`src/rtl/mem_port_arbiter.sv`:
```
// N-channel arbiter onto one shared memory port; request-to-mem 1 cycle, mem_resp-to-ch_resp 1 cycle, one IDLE gap between accesses.
// Channels hold requests until ch_resp; the memory stalls via mem_resp. `ARB_FIXED_PRIO_EN selects lowest-index-wins instead of round-robin.
module mem_port_arbiter #(
  parameter int NUM_CH = 2,
  parameter int ADDR_W = 16,
  parameter int DATA_W = 16,
  parameter int MASK_W = DATA_W / 8
) (
  input  logic                       clk,
  input  logic                       rst,
  input  logic [NUM_CH-1:0]          ch_read,
  input  logic [NUM_CH-1:0]          ch_write,
  input  logic [NUM_CH*MASK_W-1:0]   ch_byte_enable,
  input  logic [NUM_CH*ADDR_W-1:0]   ch_address,
  input  logic [NUM_CH*DATA_W-1:0]   ch_wdata,
  output logic [NUM_CH-1:0]          ch_resp,
  output logic [DATA_W-1:0]          ch_rdata,
  output logic                       mem_read,
  output logic                       mem_write,
  output logic [MASK_W-1:0]          mem_byte_enable,
  output logic [ADDR_W-1:0]          mem_address,
  output logic [DATA_W-1:0]          mem_wdata,
  input  logic                       mem_resp,
  input  logic [DATA_W-1:0]          mem_rdata
);

  localparam int IDX_W = $clog2(NUM_CH);
  typedef logic [IDX_W-1:0] idx_t;
  typedef logic [IDX_W:0]   sum_t;

  typedef enum logic [1:0] {IDLE = 2'd0, ISSUE = 2'd1, RESP = 2'd2} state_t;

  state_t              state_q, state_d;
  idx_t                grant_q, grant_d;
  logic                rd_q, rd_d, wr_q, wr_d;
  logic [MASK_W-1:0]   be_q, be_d;
  logic [ADDR_W-1:0]   addr_q, addr_d;
  logic [DATA_W-1:0]   wdata_q, wdata_d;
  logic [DATA_W-1:0]   rdata_q, rdata_d;

  logic [NUM_CH-1:0]   req;
  logic [MASK_W-1:0]   be_arr    [NUM_CH];
  logic [ADDR_W-1:0]   addr_arr  [NUM_CH];
  logic [DATA_W-1:0]   wdata_arr [NUM_CH];
  idx_t                scan_start, pick, cand;
  sum_t                scan_sum;
  logic                found;

  assign req = ch_read | ch_write;

  for (genvar g = 0; g < NUM_CH; g++) begin : g_unpack
    assign be_arr[g]    = ch_byte_enable[g*MASK_W +: MASK_W];
    assign addr_arr[g]  = ch_address[g*ADDR_W +: ADDR_W];
    assign wdata_arr[g] = ch_wdata[g*DATA_W +: DATA_W];
  end

`ifdef ARB_FIXED_PRIO_EN
  assign scan_start = '0;
`else
  idx_t rr_ptr_q, rr_ptr_d;
  assign scan_start = rr_ptr_q;
`endif

  // Circular scan from scan_start; the first requester encountered wins.
  always_comb begin
    found    = 1'b0;
    pick     = '0;
    scan_sum = '0;
    cand     = '0;
    for (int k = 0; k < NUM_CH; k++) begin
      scan_sum = {1'b0, scan_start} + sum_t'(k);
      if (scan_sum >= sum_t'(NUM_CH)) scan_sum = scan_sum - sum_t'(NUM_CH);
      cand = scan_sum[IDX_W-1:0];
      if (!found && req[cand]) begin
        found = 1'b1;
        pick  = cand;
      end
    end
  end

  always_comb begin
    state_d = state_q;
    grant_d = grant_q;
    rd_d    = rd_q;
    wr_d    = wr_q;
    be_d    = be_q;
    addr_d  = addr_q;
    wdata_d = wdata_q;
    rdata_d = rdata_q;
`ifndef ARB_FIXED_PRIO_EN
    rr_ptr_d = rr_ptr_q;
`endif
    case (state_q)
      IDLE: begin
        if (found) begin
          grant_d = pick;
          rd_d    = ch_read[pick];
          wr_d    = ch_write[pick];
          be_d    = be_arr[pick];
          addr_d  = addr_arr[pick];
          wdata_d = wdata_arr[pick];
          state_d = ISSUE;
        end
      end
      ISSUE: begin
        if (mem_resp) begin
          rdata_d = mem_rdata;
          state_d = RESP;
`ifndef ARB_FIXED_PRIO_EN
          rr_ptr_d = (grant_q == idx_t'(NUM_CH - 1)) ? '0 : grant_q + 1'b1;
`endif
        end
      end
      RESP:    state_d = IDLE;
      default: state_d = IDLE;
    endcase
  end

  always_ff @(posedge clk or posedge rst) begin
    if (rst) state_q <= IDLE;
    else     state_q <= state_d;
  end

  always_ff @(posedge clk or posedge rst) begin
    if (rst) begin
      grant_q <= '0;
      rd_q    <= 1'b0;
      wr_q    <= 1'b0;
      be_q    <= '0;
      addr_q  <= '0;
      wdata_q <= '0;
      rdata_q <= '0;
`ifndef ARB_FIXED_PRIO_EN
      rr_ptr_q <= '0;
`endif
    end else begin
      grant_q <= grant_d;
      rd_q    <= rd_d;
      wr_q    <= wr_d;
      be_q    <= be_d;
      addr_q  <= addr_d;
      wdata_q <= wdata_d;
      rdata_q <= rdata_d;
`ifndef ARB_FIXED_PRIO_EN
      rr_ptr_q <= rr_ptr_d;
`endif
    end
  end

  // Memory side sees only latched fields, and only while ISSUE; write dominates read.
  always_comb begin
    mem_read        = (state_q == ISSUE) && rd_q && !wr_q;
    mem_write       = (state_q == ISSUE) && wr_q;
    mem_byte_enable = (state_q == ISSUE) ? be_q    : '0;
    mem_address     = (state_q == ISSUE) ? addr_q  : '0;
    mem_wdata       = (state_q == ISSUE) ? wdata_q : '0;
    ch_rdata        = rdata_q;
    ch_resp         = '0;
    for (int i = 0; i < NUM_CH; i++) begin
      ch_resp[i] = (state_q == RESP) && (grant_q == idx_t'(i));
    end
  end

endmodule

```
`config.mk`:
```
export PLATFORM = ihp-sg13g2
export DESIGN_NAME = mem_port_arbiter
export DESIGN_NICKNAME = d
export VERILOG_FILES = /design/src/rtl/mem_port_arbiter.sv
export SDC_FILE = /design/constraint.sdc
export NUM_CORES = 1
export LEC_CHECK = 0
export BUFFER_PORTS_ARGS = -buffer_cell sg13g2_buf_2
export CAP_MARGIN = 0
export CORE_AREA = 18 18 119 122
export CTS_CLUSTER_SIZE = 5
export DETAILED_ROUTE_END_ITERATION = 8
export DIE_AREA = 0 0 137 140
export GPL_TIMING_DRIVEN = 0
export PLACE_DENSITY = 0.94
export SYNTH_ARGS = -nofsm -noshare
export SYNTH_HDL_FRONTEND = slang
export SYNTH_SLANG_ARGS = --single-unit
```
`constraint.sdc`:
```
create_clock -name clk -period 4.2 [get_ports clk]
set_clock_uncertainty 0.1 [all_clocks]
set_input_delay 0.21 -clock clk [delete_from_list [all_inputs] [get_ports clk]]
set_output_delay 0.21 -clock clk [all_outputs]
set_load 0.05 [all_outputs]
```
==> run summary, run 1 <==
Metal3 WL post-DR -> 5.35 mm
max frequency -> 619 MHz
post-cts resize count -> 0
Num CTS Buffers -> 9
Routed Antenna Nets -> 0
final WL -> 11.4 mm
final setup violation count -> 0
Syn Nets -> 310
initial antenna violation count -> 0
Post-DP HPWL -> 9.71 mm
commonest cells after routing, fill and taps aside -> buf_2 (146), mux2_1 (79), dfrbpq_1 (56), and2_1 (34), buf_1 (25)
Row Count -> 27
Die ar. -> 0.0192 sq mm
mux contribution to synthesized area -> 29.6%
Clk pin slew, worst setup/hold paths -> 0.05 ns
Tmin final -> 1.62 ns
crit path kind -> reg -> out
R2R Path End -> ch_rdata[1]$_DFFE_PP0P_
Tot GR Track Use -> 8.18%
CP delay by family, top -> buffers and inverters
Max IR drop VDD -> 4.33 mV
Worst EP required -> 3.89 ns
Post-CTS Hold Fix Bufs -> 0
Critical Path Fanout Max -> 8
share of layout cells above drive strength 1 -> 43.7%
clock buffer depth -> 2
CTS sink cnt -> 56
simple-gate share of the synthesized area -> 8.41%
H-tree levels -> 3
max-fanout violation count -> 0
# DRC -> 0
vias in the first global route -> 2455
Post-CTS Setup Bufs -> 0
leak pwr -> 275 nW
Worst Reg-to-Reg Cells -> 8
Post-Syn Area per Cell -> 23.6 sq um
hold crit path type -> in -> reg
Buf/Inv on CP -> 4
crit path launch type -> flop
XOR/XNOR Fraction of Synth Area -> 0%
Final Non-Filler Cells -> 394
Power Dens Cells -> 392 mW/mm^2
worst skew pair latency -> 0.23 ns
io pins -> 145
DR WL Metal4 -> 99 um
first-pass GRT wire length -> 17.3 mm
RSZ-0062 raised after global routing -> false
Cells after Synth -> 219
Rel. slew slack -> 90.4%
hold path depth -> 2
average wire per standard cell -> 29.0 um
routability cong. -> 0.581
worst-margin pin slew -> 0.240 ns
fillcell total -> 469
setup TNS -> 0 ns
grt ovf -> 0
Tcrit/Tclk final -> 38.5%
via count -> 2149
Min-Delay Endpoint -> state_q[0]$_DFFE_PP0P_
drt pass-1 iters -> 4
CP Capture Type -> primary output
wl on Metal2 -> 5.95 mm
Die W -> 137 um
largest net degree at the start of global routing -> 11
Vias per Instance -> 5.45
Final #Nets -> 487
synthesized cell area -> 0.00518 sq mm
Post-Place Cells -> 384
synth warn -> 1
Yosys reg bits -> 56
ANT cells -> 0
HP Start -> mem_resp
worst path cell trace -> nor2b_1 > buf_2 > buf_1 > buf_1 > and2_1 > buf_2
main combinational cell family by area after synthesis -> multiplexers
DRT iter0 DRCs -> 75
Slew Limit Fails -> 0
post-synthesis compound-gate area fraction -> 1.96%
status -> finished, final reports clean
core footprint -> 0.0102 sq mm
Initial Util -> 50.6%
most common cell after layout, fill and taps aside -> buf_2
MaxCap Viol Count -> 0
Register-to-Register Setup Slack -> 2.65 ns
Yosys cell types -> 22
area grow syn2layout -> 30.8%
number of I/O port buffers -> 144
die height -> 140 um
slowest cell on the critical path -> dfrbpq_1
Critical Path AT -> 1.31 ns
# Taps -> 0
CTS tree -> done
Root Buffer -> buf_4
reg-to-reg startpoint -> state_q[0]$_DFFE_PP0P_
Synth Flop Type -> dfrbpq_1
CP peak stage delay -> 0.23 ns
register area share after synthesis -> 53.0%
Final Hold Violating Endpoints -> 0
## cell usage after synthesis, types with 2 or more instances
cell	number	area share, %
nand2_1	4	0.56
mux2_1	79	28
o21ai_1	6	1.1
inv_1	6	0.63
dfrbpq_1	56	53
mux2_2	5	1.9
buf_16	3	2.6
buf_2	2	0.35
buf_8	6	2.7
buf_1	3	0.42
a221oi_1	2	0.56
nor3_1	3	0.53
a21oi_1	2	0.35
and2_1	34	6.0
## per-stage QoR
step	power, mW	hold WS [ns]	setup WS [ns]	utilization (%)	cell area [sq um]
floorplan	2.14	0.170	2.70	-	5180
global placement	2.44	0.185	2.34	63.3	6480
detailed placement	2.49	0.195	2.64	64.8	6640
CTS	2.68	0.0232	2.55	66.1	6770
global route	2.78	0.0239	2.42	66.2	6770
finish	2.65	0.0336	2.58	66.2	6770
## sequential cells by signal (all words and copies together) (netlist names)
register,cells
ch_rdata,16
wdata_q,16
rr_ptr_q,1
be_q,2
addr_q,16
wr_q,1
state_q,2
grant_q,1
rd_q,1
## report_power, final
group / internal (mW) / switching (mW)
logic: 0.581 / 0.715
clock network: 0.0790 / 0.104
registers: 1.09 / 0.0864
## worst max path at each step
stage	startpoint	to	cells past startpoint	slack [ns]
final	state_q[0]$_DFFE_PP0P_	mem_address[11]	6	2.58
after global routing	state_q[0]$_DFFE_PP0P_	mem_wdata[2]	6	2.42
after CTS	state_q[0]$_DFFE_PP0P_	mem_address[11]	6	2.55
after detailed placement	state_q[0]$_DFFE_PP0P_	ch_rdata[1]$_DFFE_PP0P_	8	2.64
after global placement	rst	ch_rdata[11]$_DFFE_PP0P_	2	2.34
after floorplan	rst	addr_q[0]$_DFFE_PP0P_	1	2.70
## worst reg2reg max path, stage by stage, from the launching register on
cell	delay (ns)
dfrbpq_1	0.22
nor2b_1	0.09
buf_2	0.12
nand2_1	0.06
buf_4	0.10
buf_1	0.21
buf_8	0.14
buf_1	0.19
mux2_1	0.21
## kinds of logic after synthesis
logic type | count (synthesis)
AOI/OAI and AO/OA | 10
buffers and inverters | 21
DFF | 56
muxes | 84
and+or+nand+nor | 48
## per-layer routing
metal	share of wire (%)	track usage [%]
Metal2	52	19.9
Metal4	0.87	0
Metal5	0.17	0
Metal3	47	13.6
## final cells by class
type	count	area (sq um)	area share [%]
plain buffers	15	332	4.90
inverters	6	32.7	0.482
repair buffers	166	1470	21.6
clock buffers	9	131	1.93
multi-input cells	142	2070	30.6
flip-flops and latches	56	2740	40.5
Power figures use the tool's default switching activity.
==> run 2, diff against run 1 <==
--- a/config.mk
+++ b/config.mk
@@ -7,12 +7,12 @@
 export LEC_CHECK = 0
 export BUFFER_PORTS_ARGS = -buffer_cell sg13g2_buf_2
 export CAP_MARGIN = 0
-export CORE_AREA = 18 18 119 122
+export CORE_AREA = 18 18 128 131
 export CTS_CLUSTER_SIZE = 5
 export DETAILED_ROUTE_END_ITERATION = 8
-export DIE_AREA = 0 0 137 140
+export DIE_AREA = 0 0 146 149
 export GPL_TIMING_DRIVEN = 0
-export PLACE_DENSITY = 0.94
+export PLACE_DENSITY = 0.85
 export SYNTH_ARGS = -nofsm -noshare
 export SYNTH_HDL_FRONTEND = slang
 export SYNTH_SLANG_ARGS = --single-unit
==> constraint.sdc (replaced) <==
create_clock -name clk -period 1.4 [get_ports clk]
set_clock_uncertainty 0.1 [all_clocks]
set_input_delay 0.07 -clock clk [delete_from_list [all_inputs] [get_ports clk]]
set_output_delay 0.07 -clock clk [all_outputs]
set_load 0.05 [all_outputs]
==> run summary, run 2 (same netlist as run 1, synthesis figures left out) <==
status -> finished, final reports clean (unchanged)
clock buffer depth -> 2 (unchanged)
drt pass-1 iters -> 4 (unchanged)
Post-DP HPWL -> 9.84 mm (was 9.71 mm)
Die W -> 146 um (was 137 um)
Worst EP required -> 1.41 ns (was 3.89 ns)
# Taps -> 0 (unchanged)
core footprint -> 0.0120 sq mm (was 0.0102 sq mm)
Tot GR Track Use -> 7.82% (was 8.18%)
initial antenna violation count -> 0 (unchanged)
io pins -> 145 (unchanged)
Die ar. -> 0.0218 sq mm (was 0.0192 sq mm)
vias in the first global route -> 2484 (was 2455)
average wire per standard cell -> 30.1 um (was 29.0 um)
Slew Limit Fails -> 0 (unchanged)
Root Buffer -> buf_4 (unchanged)
CTS sink cnt -> 56 (unchanged)
die height -> 149 um (was 140 um)
Vias per Instance -> 5.35 (was 5.45)
hold crit path type -> in -> reg (unchanged)
Hold WS -> 0.0172 ns (was 0.0336 ns)
Num CTS Buffers -> 9 (unchanged)
Rel. slew slack -> 90.3% (was 90.4%)
commonest cells after routing, fill and taps aside -> buf_2 (138), mux2_1 (79), dfrbpq_1 (55), and2_1 (34), buf_4 (27) (was buf_2 (146), mux2_1 (79), dfrbpq_1 (56), and2_1 (34), buf_1 (25))
max-fanout violation count -> 0 (unchanged)
CP Capture Type -> flop (was primary output)
Final Util -> 60.8% (was 66.2%)
final WL -> 12.6 mm (was 11.4 mm)
Post-Place Cells -> 384 (unchanged)
Critical Path AT -> 1.35 ns (was 1.31 ns)
setup TNS -> 0 ns (unchanged)
grt ovf -> 0 (unchanged)
DRT iter0 DRCs -> 77 (was 75)
Final Non-Filler Cells -> 417 (was 394)
Row Count -> 29 (was 27)
max frequency -> 743 MHz
leak pwr -> 359 nW (was 275 nW)
Routed Antenna Nets -> 0 (unchanged)
Tot Pwr -> 8.23 mW (was 2.65 mW)
Clk pin slew, worst setup/hold paths -> 0.05 ns (about the same)
crit path launch type -> flop (unchanged)
Max IR drop VDD -> 10.5 mV (was 4.33 mV)
via count -> 2231 (was 2149)
area grow syn2layout -> 40.8% (was 30.8%)
share of layout cells above drive strength 1 -> 44.1% (was 43.7%)
Critical Path Fanout Max -> 5 (was 8)
MaxCap Viol Count -> 0 (unchanged)
worst-margin pin slew -> 0.243 ns (was 0.240 ns)
routability cong. -> 0.553 (was 0.581)
Final Hold Violating Endpoints -> 0 (unchanged)
Power Dens Cells -> 1130 mW/mm^2 (was 392 mW/mm^2)
largest net degree at the start of global routing -> 9 (was 11)
Post-CTS Setup Bufs -> 0 (unchanged)
RSZ-0062 raised after global routing -> false (unchanged)
Tcrit/Tclk final -> 96.1%
number of I/O port buffers -> 144 (unchanged)
worst skew pair latency -> 0.23 ns (about the same)
crit path kind -> reg -> reg (was reg -> out)
Initial Util -> 43.2% (was 50.6%)
first-pass GRT wire length -> 18.4 mm (was 17.3 mm)
most common cell after layout, fill and taps aside -> buf_2 (unchanged)
# DRC -> 0 (unchanged)
Tmin final -> 1.35 ns
H-tree levels -> 3 (unchanged)
CTS tree -> done (unchanged)
Final #Nets -> 510 (was 487)
ANT cells -> 0 (unchanged)
final setup violation count -> 0 (unchanged)
==> run 2: changes by cell type in the layout (fill, tap and decap cells not counted) <==
cell / change
nor2b_2: +1
buf_4: +17
nor2b_1: -1
buf_8: +1
buf_1: -11
dlygate4sd3_1: +24
dfrbpq_2: +1
dfrbpq_1: -1
buf_2: -8
==> run 2: layout make-up <==
class	count	area (sq um)
Fill cell	592	4710
Sequential cell	56	2750
Clock buffer	9	131
Timing Repair Buffer	189	1960
Buffer	15	350
Inverter	6	32.7
Multi-Input combinational cell	142	2070
==> run 2: routing by layer <==
metal | track usage (%) | wire length [um]
Metal5 | 0 | 0
Metal4 | 0 | 58
Metal3 | 12.4 | 5720
Metal2 | 19.9 | 6790
==> run 2: stage by stage <==
| stage | setup slack, ns | area [sq um] |
|---|---|---|
| after floorplan | 0.0407 | 5180 |
| after global placement | -0.359 | 6480 |
| after detailed placement | -0.180 | 6640 |
| after CTS | 0.00224 | 7180 |
| after global routing | 0.00899 | 7290 |
| final | 0.0540 | 7290 |
==> run 2: final timing paths <==
| check | startpoint | endpoint | slack (ns) | depth (start not counted) |
|---|---|---|---|---|
| setup / recovery | state_q[0]$_DFFE_PP0P_ | wr_q$_DFFE_PP0P_ | 0.05 | 6 |
| hold / removal | ch_address[1] | addr_q[1]$_DFFE_PP0P_ | 0.02 | 3 |
| setup reg to reg | state_q[0]$_DFFE_PP0P_ | wr_q$_DFFE_PP0P_ | 0.05 | 6 |
| hold reg to reg | rd_q$_DFFE_PP0P_ | rd_q$_DFFE_PP0P_ | 0.20 | 2 |
| max in group asynchronous | rst | ch_rdata[5]$_DFFE_PP0P_ | 0.52 | 5 |
| min in group asynchronous | rst | wdata_q[9]$_DFFE_PP0P_ | 0.11 | 3 |
==> run 2: power breakdown <==
| group | switching [mW] | internal, mW |
|---|---|---|
| clock | 0.321 | 0.237 |
| sequential | 0.272 | 3.27 |
| combinational | 2.19 | 1.94 |
==> run 2: repair_timing <==
action                                  4_1_cts  5_1_grt
gates resized for setup                      14       17
endpoints found under the hold margin        20        2
hold buffers                                 22        2
endpoints found under the setup margin       32       44
==> run 2: critical path, cell delays in order, from the launching register on <==
cell           delay, ns
dfrbpq_2            0.21
or3_1               0.16
buf_2               0.13
buf_8               0.10
a221oi_1            0.09
dlygate4sd3_1       0.41
a21oi_1             0.03
==> run 3, diff against run 2 <==
--- a/config.mk
+++ b/config.mk
@@ -7,12 +7,14 @@
 export LEC_CHECK = 0
 export BUFFER_PORTS_ARGS = -buffer_cell sg13g2_buf_2
 export CAP_MARGIN = 0
-export CORE_AREA = 18 18 128 131
+export CORE_AREA = 18 18 141 144
 export CTS_CLUSTER_SIZE = 5
 export DETAILED_ROUTE_END_ITERATION = 8
-export DIE_AREA = 0 0 146 149
+export DIE_AREA = 0 0 159 162
+export GPL_ROUTABILITY_DRIVEN = 0
 export GPL_TIMING_DRIVEN = 0
-export PLACE_DENSITY = 0.85
+export PLACE_DENSITY = 0.72
+export SLEW_MARGIN = 20
 export SYNTH_ARGS = -nofsm -noshare
 export SYNTH_HDL_FRONTEND = slang
 export SYNTH_SLANG_ARGS = --single-unit
==> run summary, run 3 (same netlist as run 1, synthesis figures left out) <==
Tot GR Track Use -> 6.53% (was 7.82%)
crit path launch type -> flop (unchanged)
average wire per standard cell -> 29.1 um (was 30.1 um)
setup TNS -> 0 ns (unchanged)
Final #Nets -> 547 (was 510)
final setup violation count -> 0 (unchanged)
HP Start -> ch_address[2] (was ch_address[1])
# Taps -> 0 (unchanged)
share of layout cells above drive strength 1 -> 40.3% (was 44.1%)
Final Util -> 51.8% (was 60.8%)
worst-margin pin slew -> 0.242 ns (was 0.243 ns)
core footprint -> 0.0153 sq mm (was 0.0120 sq mm)
Critical Path Fanout Max -> 8 (was 5)
io pins -> 145 (unchanged)
Slew Limit Fails -> 0 (unchanged)
Power Dens Cells -> 1050 mW/mm^2 (was 1130 mW/mm^2)
Num CTS Buffers -> 9 (unchanged)
area grow syn2layout -> 52.6% (was 40.8%)
max-fanout violation count -> 0 (unchanged)
Routed Antenna Nets -> 0 (unchanged)
initial antenna violation count -> 0 (unchanged)
max frequency -> 755 MHz (was 743 MHz)
worst skew pair latency -> 0.24 ns (was 0.23 ns)
Vias per Instance -> 5.22 (was 5.35)
commonest cells after routing, fill and taps aside -> buf_2 (135), mux2_1 (79), dlygate4sd3_1 (60), dfrbpq_1 (55), and2_1 (34) (was buf_2 (138), mux2_1 (79), dfrbpq_1 (55), and2_1 (34), buf_4 (27))
most common cell after layout, fill and taps aside -> buf_2 (unchanged)
Die W -> 159 um (was 146 um)
Post-Place Cells -> 385 (was 384)
crit path kind -> reg -> reg (unchanged)
final WL -> 13.2 mm (was 12.6 mm)
Root Buffer -> buf_4 (unchanged)
Worst EP required -> 1.42 ns (was 1.41 ns)
leak pwr -> 542 nW (was 359 nW)
CP delay by family, top -> buffers and inverters (unchanged)
DRT iter0 DRCs -> 62 (was 77)
H-tree levels -> 3 (unchanged)
Critical Path AT -> 1.35 ns (about the same)
Clk pin slew, worst setup/hold paths -> 0.05 ns (about the same)
status -> finished, final reports clean (unchanged)
Max IR drop VDD -> 13.2 mV (was 10.5 mV)
Tmin final -> 1.32 ns (was 1.35 ns)
RSZ-0062 raised after global routing -> false (unchanged)
Final Hold Violating Endpoints -> 0 (unchanged)
Row Count -> 33 (was 29)
largest net degree at the start of global routing -> 9 (unchanged)
Rel. slew slack -> 90.3% (about the same)
Worst Reg-to-Reg Cells -> 8 (was 6)
Post-CTS Setup Bufs -> 0 (unchanged)
Post-DP HPWL -> 9.85 mm (was 9.84 mm)
drt pass-1 iters -> 4 (unchanged)
Tcrit/Tclk final -> 94.5% (was 96.1%)
reg-to-reg startpoint -> state_q[0]$_DFFE_PP0P_ (unchanged)
Final Non-Filler Cells -> 454 (was 417)
number of I/O port buffers -> 144 (unchanged)
hold crit path type -> in -> reg (unchanged)
Initial Util -> 33.9% (was 43.2%)
Register-to-Register Setup Slack -> 0.08 ns (was 0.05 ns)
Buf/Inv on CP -> 5 (was 3)
CTS tree -> done (unchanged)
first-pass GRT wire length -> 18.5 mm (was 18.4 mm)
Min-Delay Endpoint -> addr_q[2]$_DFFE_PP0P_ (was addr_q[1]$_DFFE_PP0P_)
clock buffer depth -> 2 (unchanged)
# DRC -> 0 (unchanged)
Die ar. -> 0.0258 sq mm (was 0.0218 sq mm)
CP peak stage delay -> 0.21 ns (was 0.41 ns)
slowest cell on the critical path -> dfrbpq_2 (was dlygate4sd3_1)
CP Capture Type -> flop (unchanged)
ANT cells -> 0 (unchanged)
grt ovf -> 0 (unchanged)
MaxCap Viol Count -> 0 (unchanged)
worst path cell trace -> nor2b_2 > buf_8 > nand2_1 > buf_4 > buf_2 > buf_8 > buf_2 > mux2_1 (was or3_1 > buf_2 > buf_8 > a221oi_1 > dlygate4sd3_1 > a21oi_1)
R2R Path End -> ch_rdata[2]$_DFFE_PP0P_ (was wr_q$_DFFE_PP0P_)
CTS sink cnt -> 56 (unchanged)
hold path depth -> 3 (unchanged)
via count -> 2370 (was 2231)
vias in the first global route -> 2589 (was 2484)
die height -> 162 um (was 149 um)
[run 3: cell types whose count changed in the layout (fill, tap and decap cells not counted), sizes merged]
| cell | change |
|---|---|
| dlygate4sd3 | +36 |
| buf | +1 |
[run 3: worst min-delay path: cells and delay by family]
family | cells | cell delay [ns]
mux | 2 | 0.17
buf+inv | 1 | 0.05
[run 3: stage by stage]
step	total power [mW]	hold WS [ns]	worst slack (ns)	area [sq um]
after floorplan	6.42	0.0519	0.0407	5180
after global placement	7.36	0.125	-0.387	6480
after detailed placement	7.49	0.124	-0.180	6640
after CTS	8.20	0.000434	0.0102	7290
after global routing	8.70	-0.00786	0.000262	7900
final	8.30	0.0134	0.0763	7900
[run 3: worst max-delay path by stage]
stage	start	endpoint	slack (ns)	depth (start not counted)
final	state_q[0]$_DFFE_PP0P_	ch_rdata[2]$_DFFE_PP0P_	0.08	8
after global routing	state_q[0]$_DFFE_PP0P_	mem_address[7]	0.0003	6
after CTS	rr_ptr_q$_DFFE_PP0P_	wdata_q[9]$_DFFE_PP0P_	0.01	6
after detailed placement	state_q[0]$_DFFE_PP0P_	ch_rdata[2]$_DFFE_PP0P_	-0.18	8
after global placement	rst	ch_rdata[14]$_DFFE_PP0P_	-0.39	2
after floorplan	rst	addr_q[0]$_DFFE_PP0P_	0.04	1
[run 3: power by group]
part           internal, mW  switching (mW)
clock                 0.237           0.327
sequential             3.27           0.258
combinational          2.01            2.19
total                  5.52            2.78
[run 3: timing repair]
item / CTS / global route
endpoints found under the setup margin: 31 / 52
hold buffers: 28 / 32
resized for setup: 16 / 17
gates cloned: 0 / 0
endpoints found under the hold margin: 24 / 18
[run 3: routing by layer]
| layer | track usage [%] | wire [um] | vias to the layer above | part of all wire (%) |
|---|---|---|---|---|
| Metal5 | 0 | 0 | - | 0 |
| Metal4 | 0.0895 | 57 | 0 | 0.43 |
| Metal3 | 10.7 | 5730 | 8 | 43 |
| Metal2 | 16.0 | 7430 | 1087 | 56 |
| Metal1 | - | - | 1275 | - |
[run 3: final cells by class]
type                       instances  area, sq um
fill                             813         7360
multi-input combinational        142         2070
timing repair buffer             226         2570
sequential                        56         2750
clock buffer                       9          131
inverter                           6         32.7
buffer                            15          348
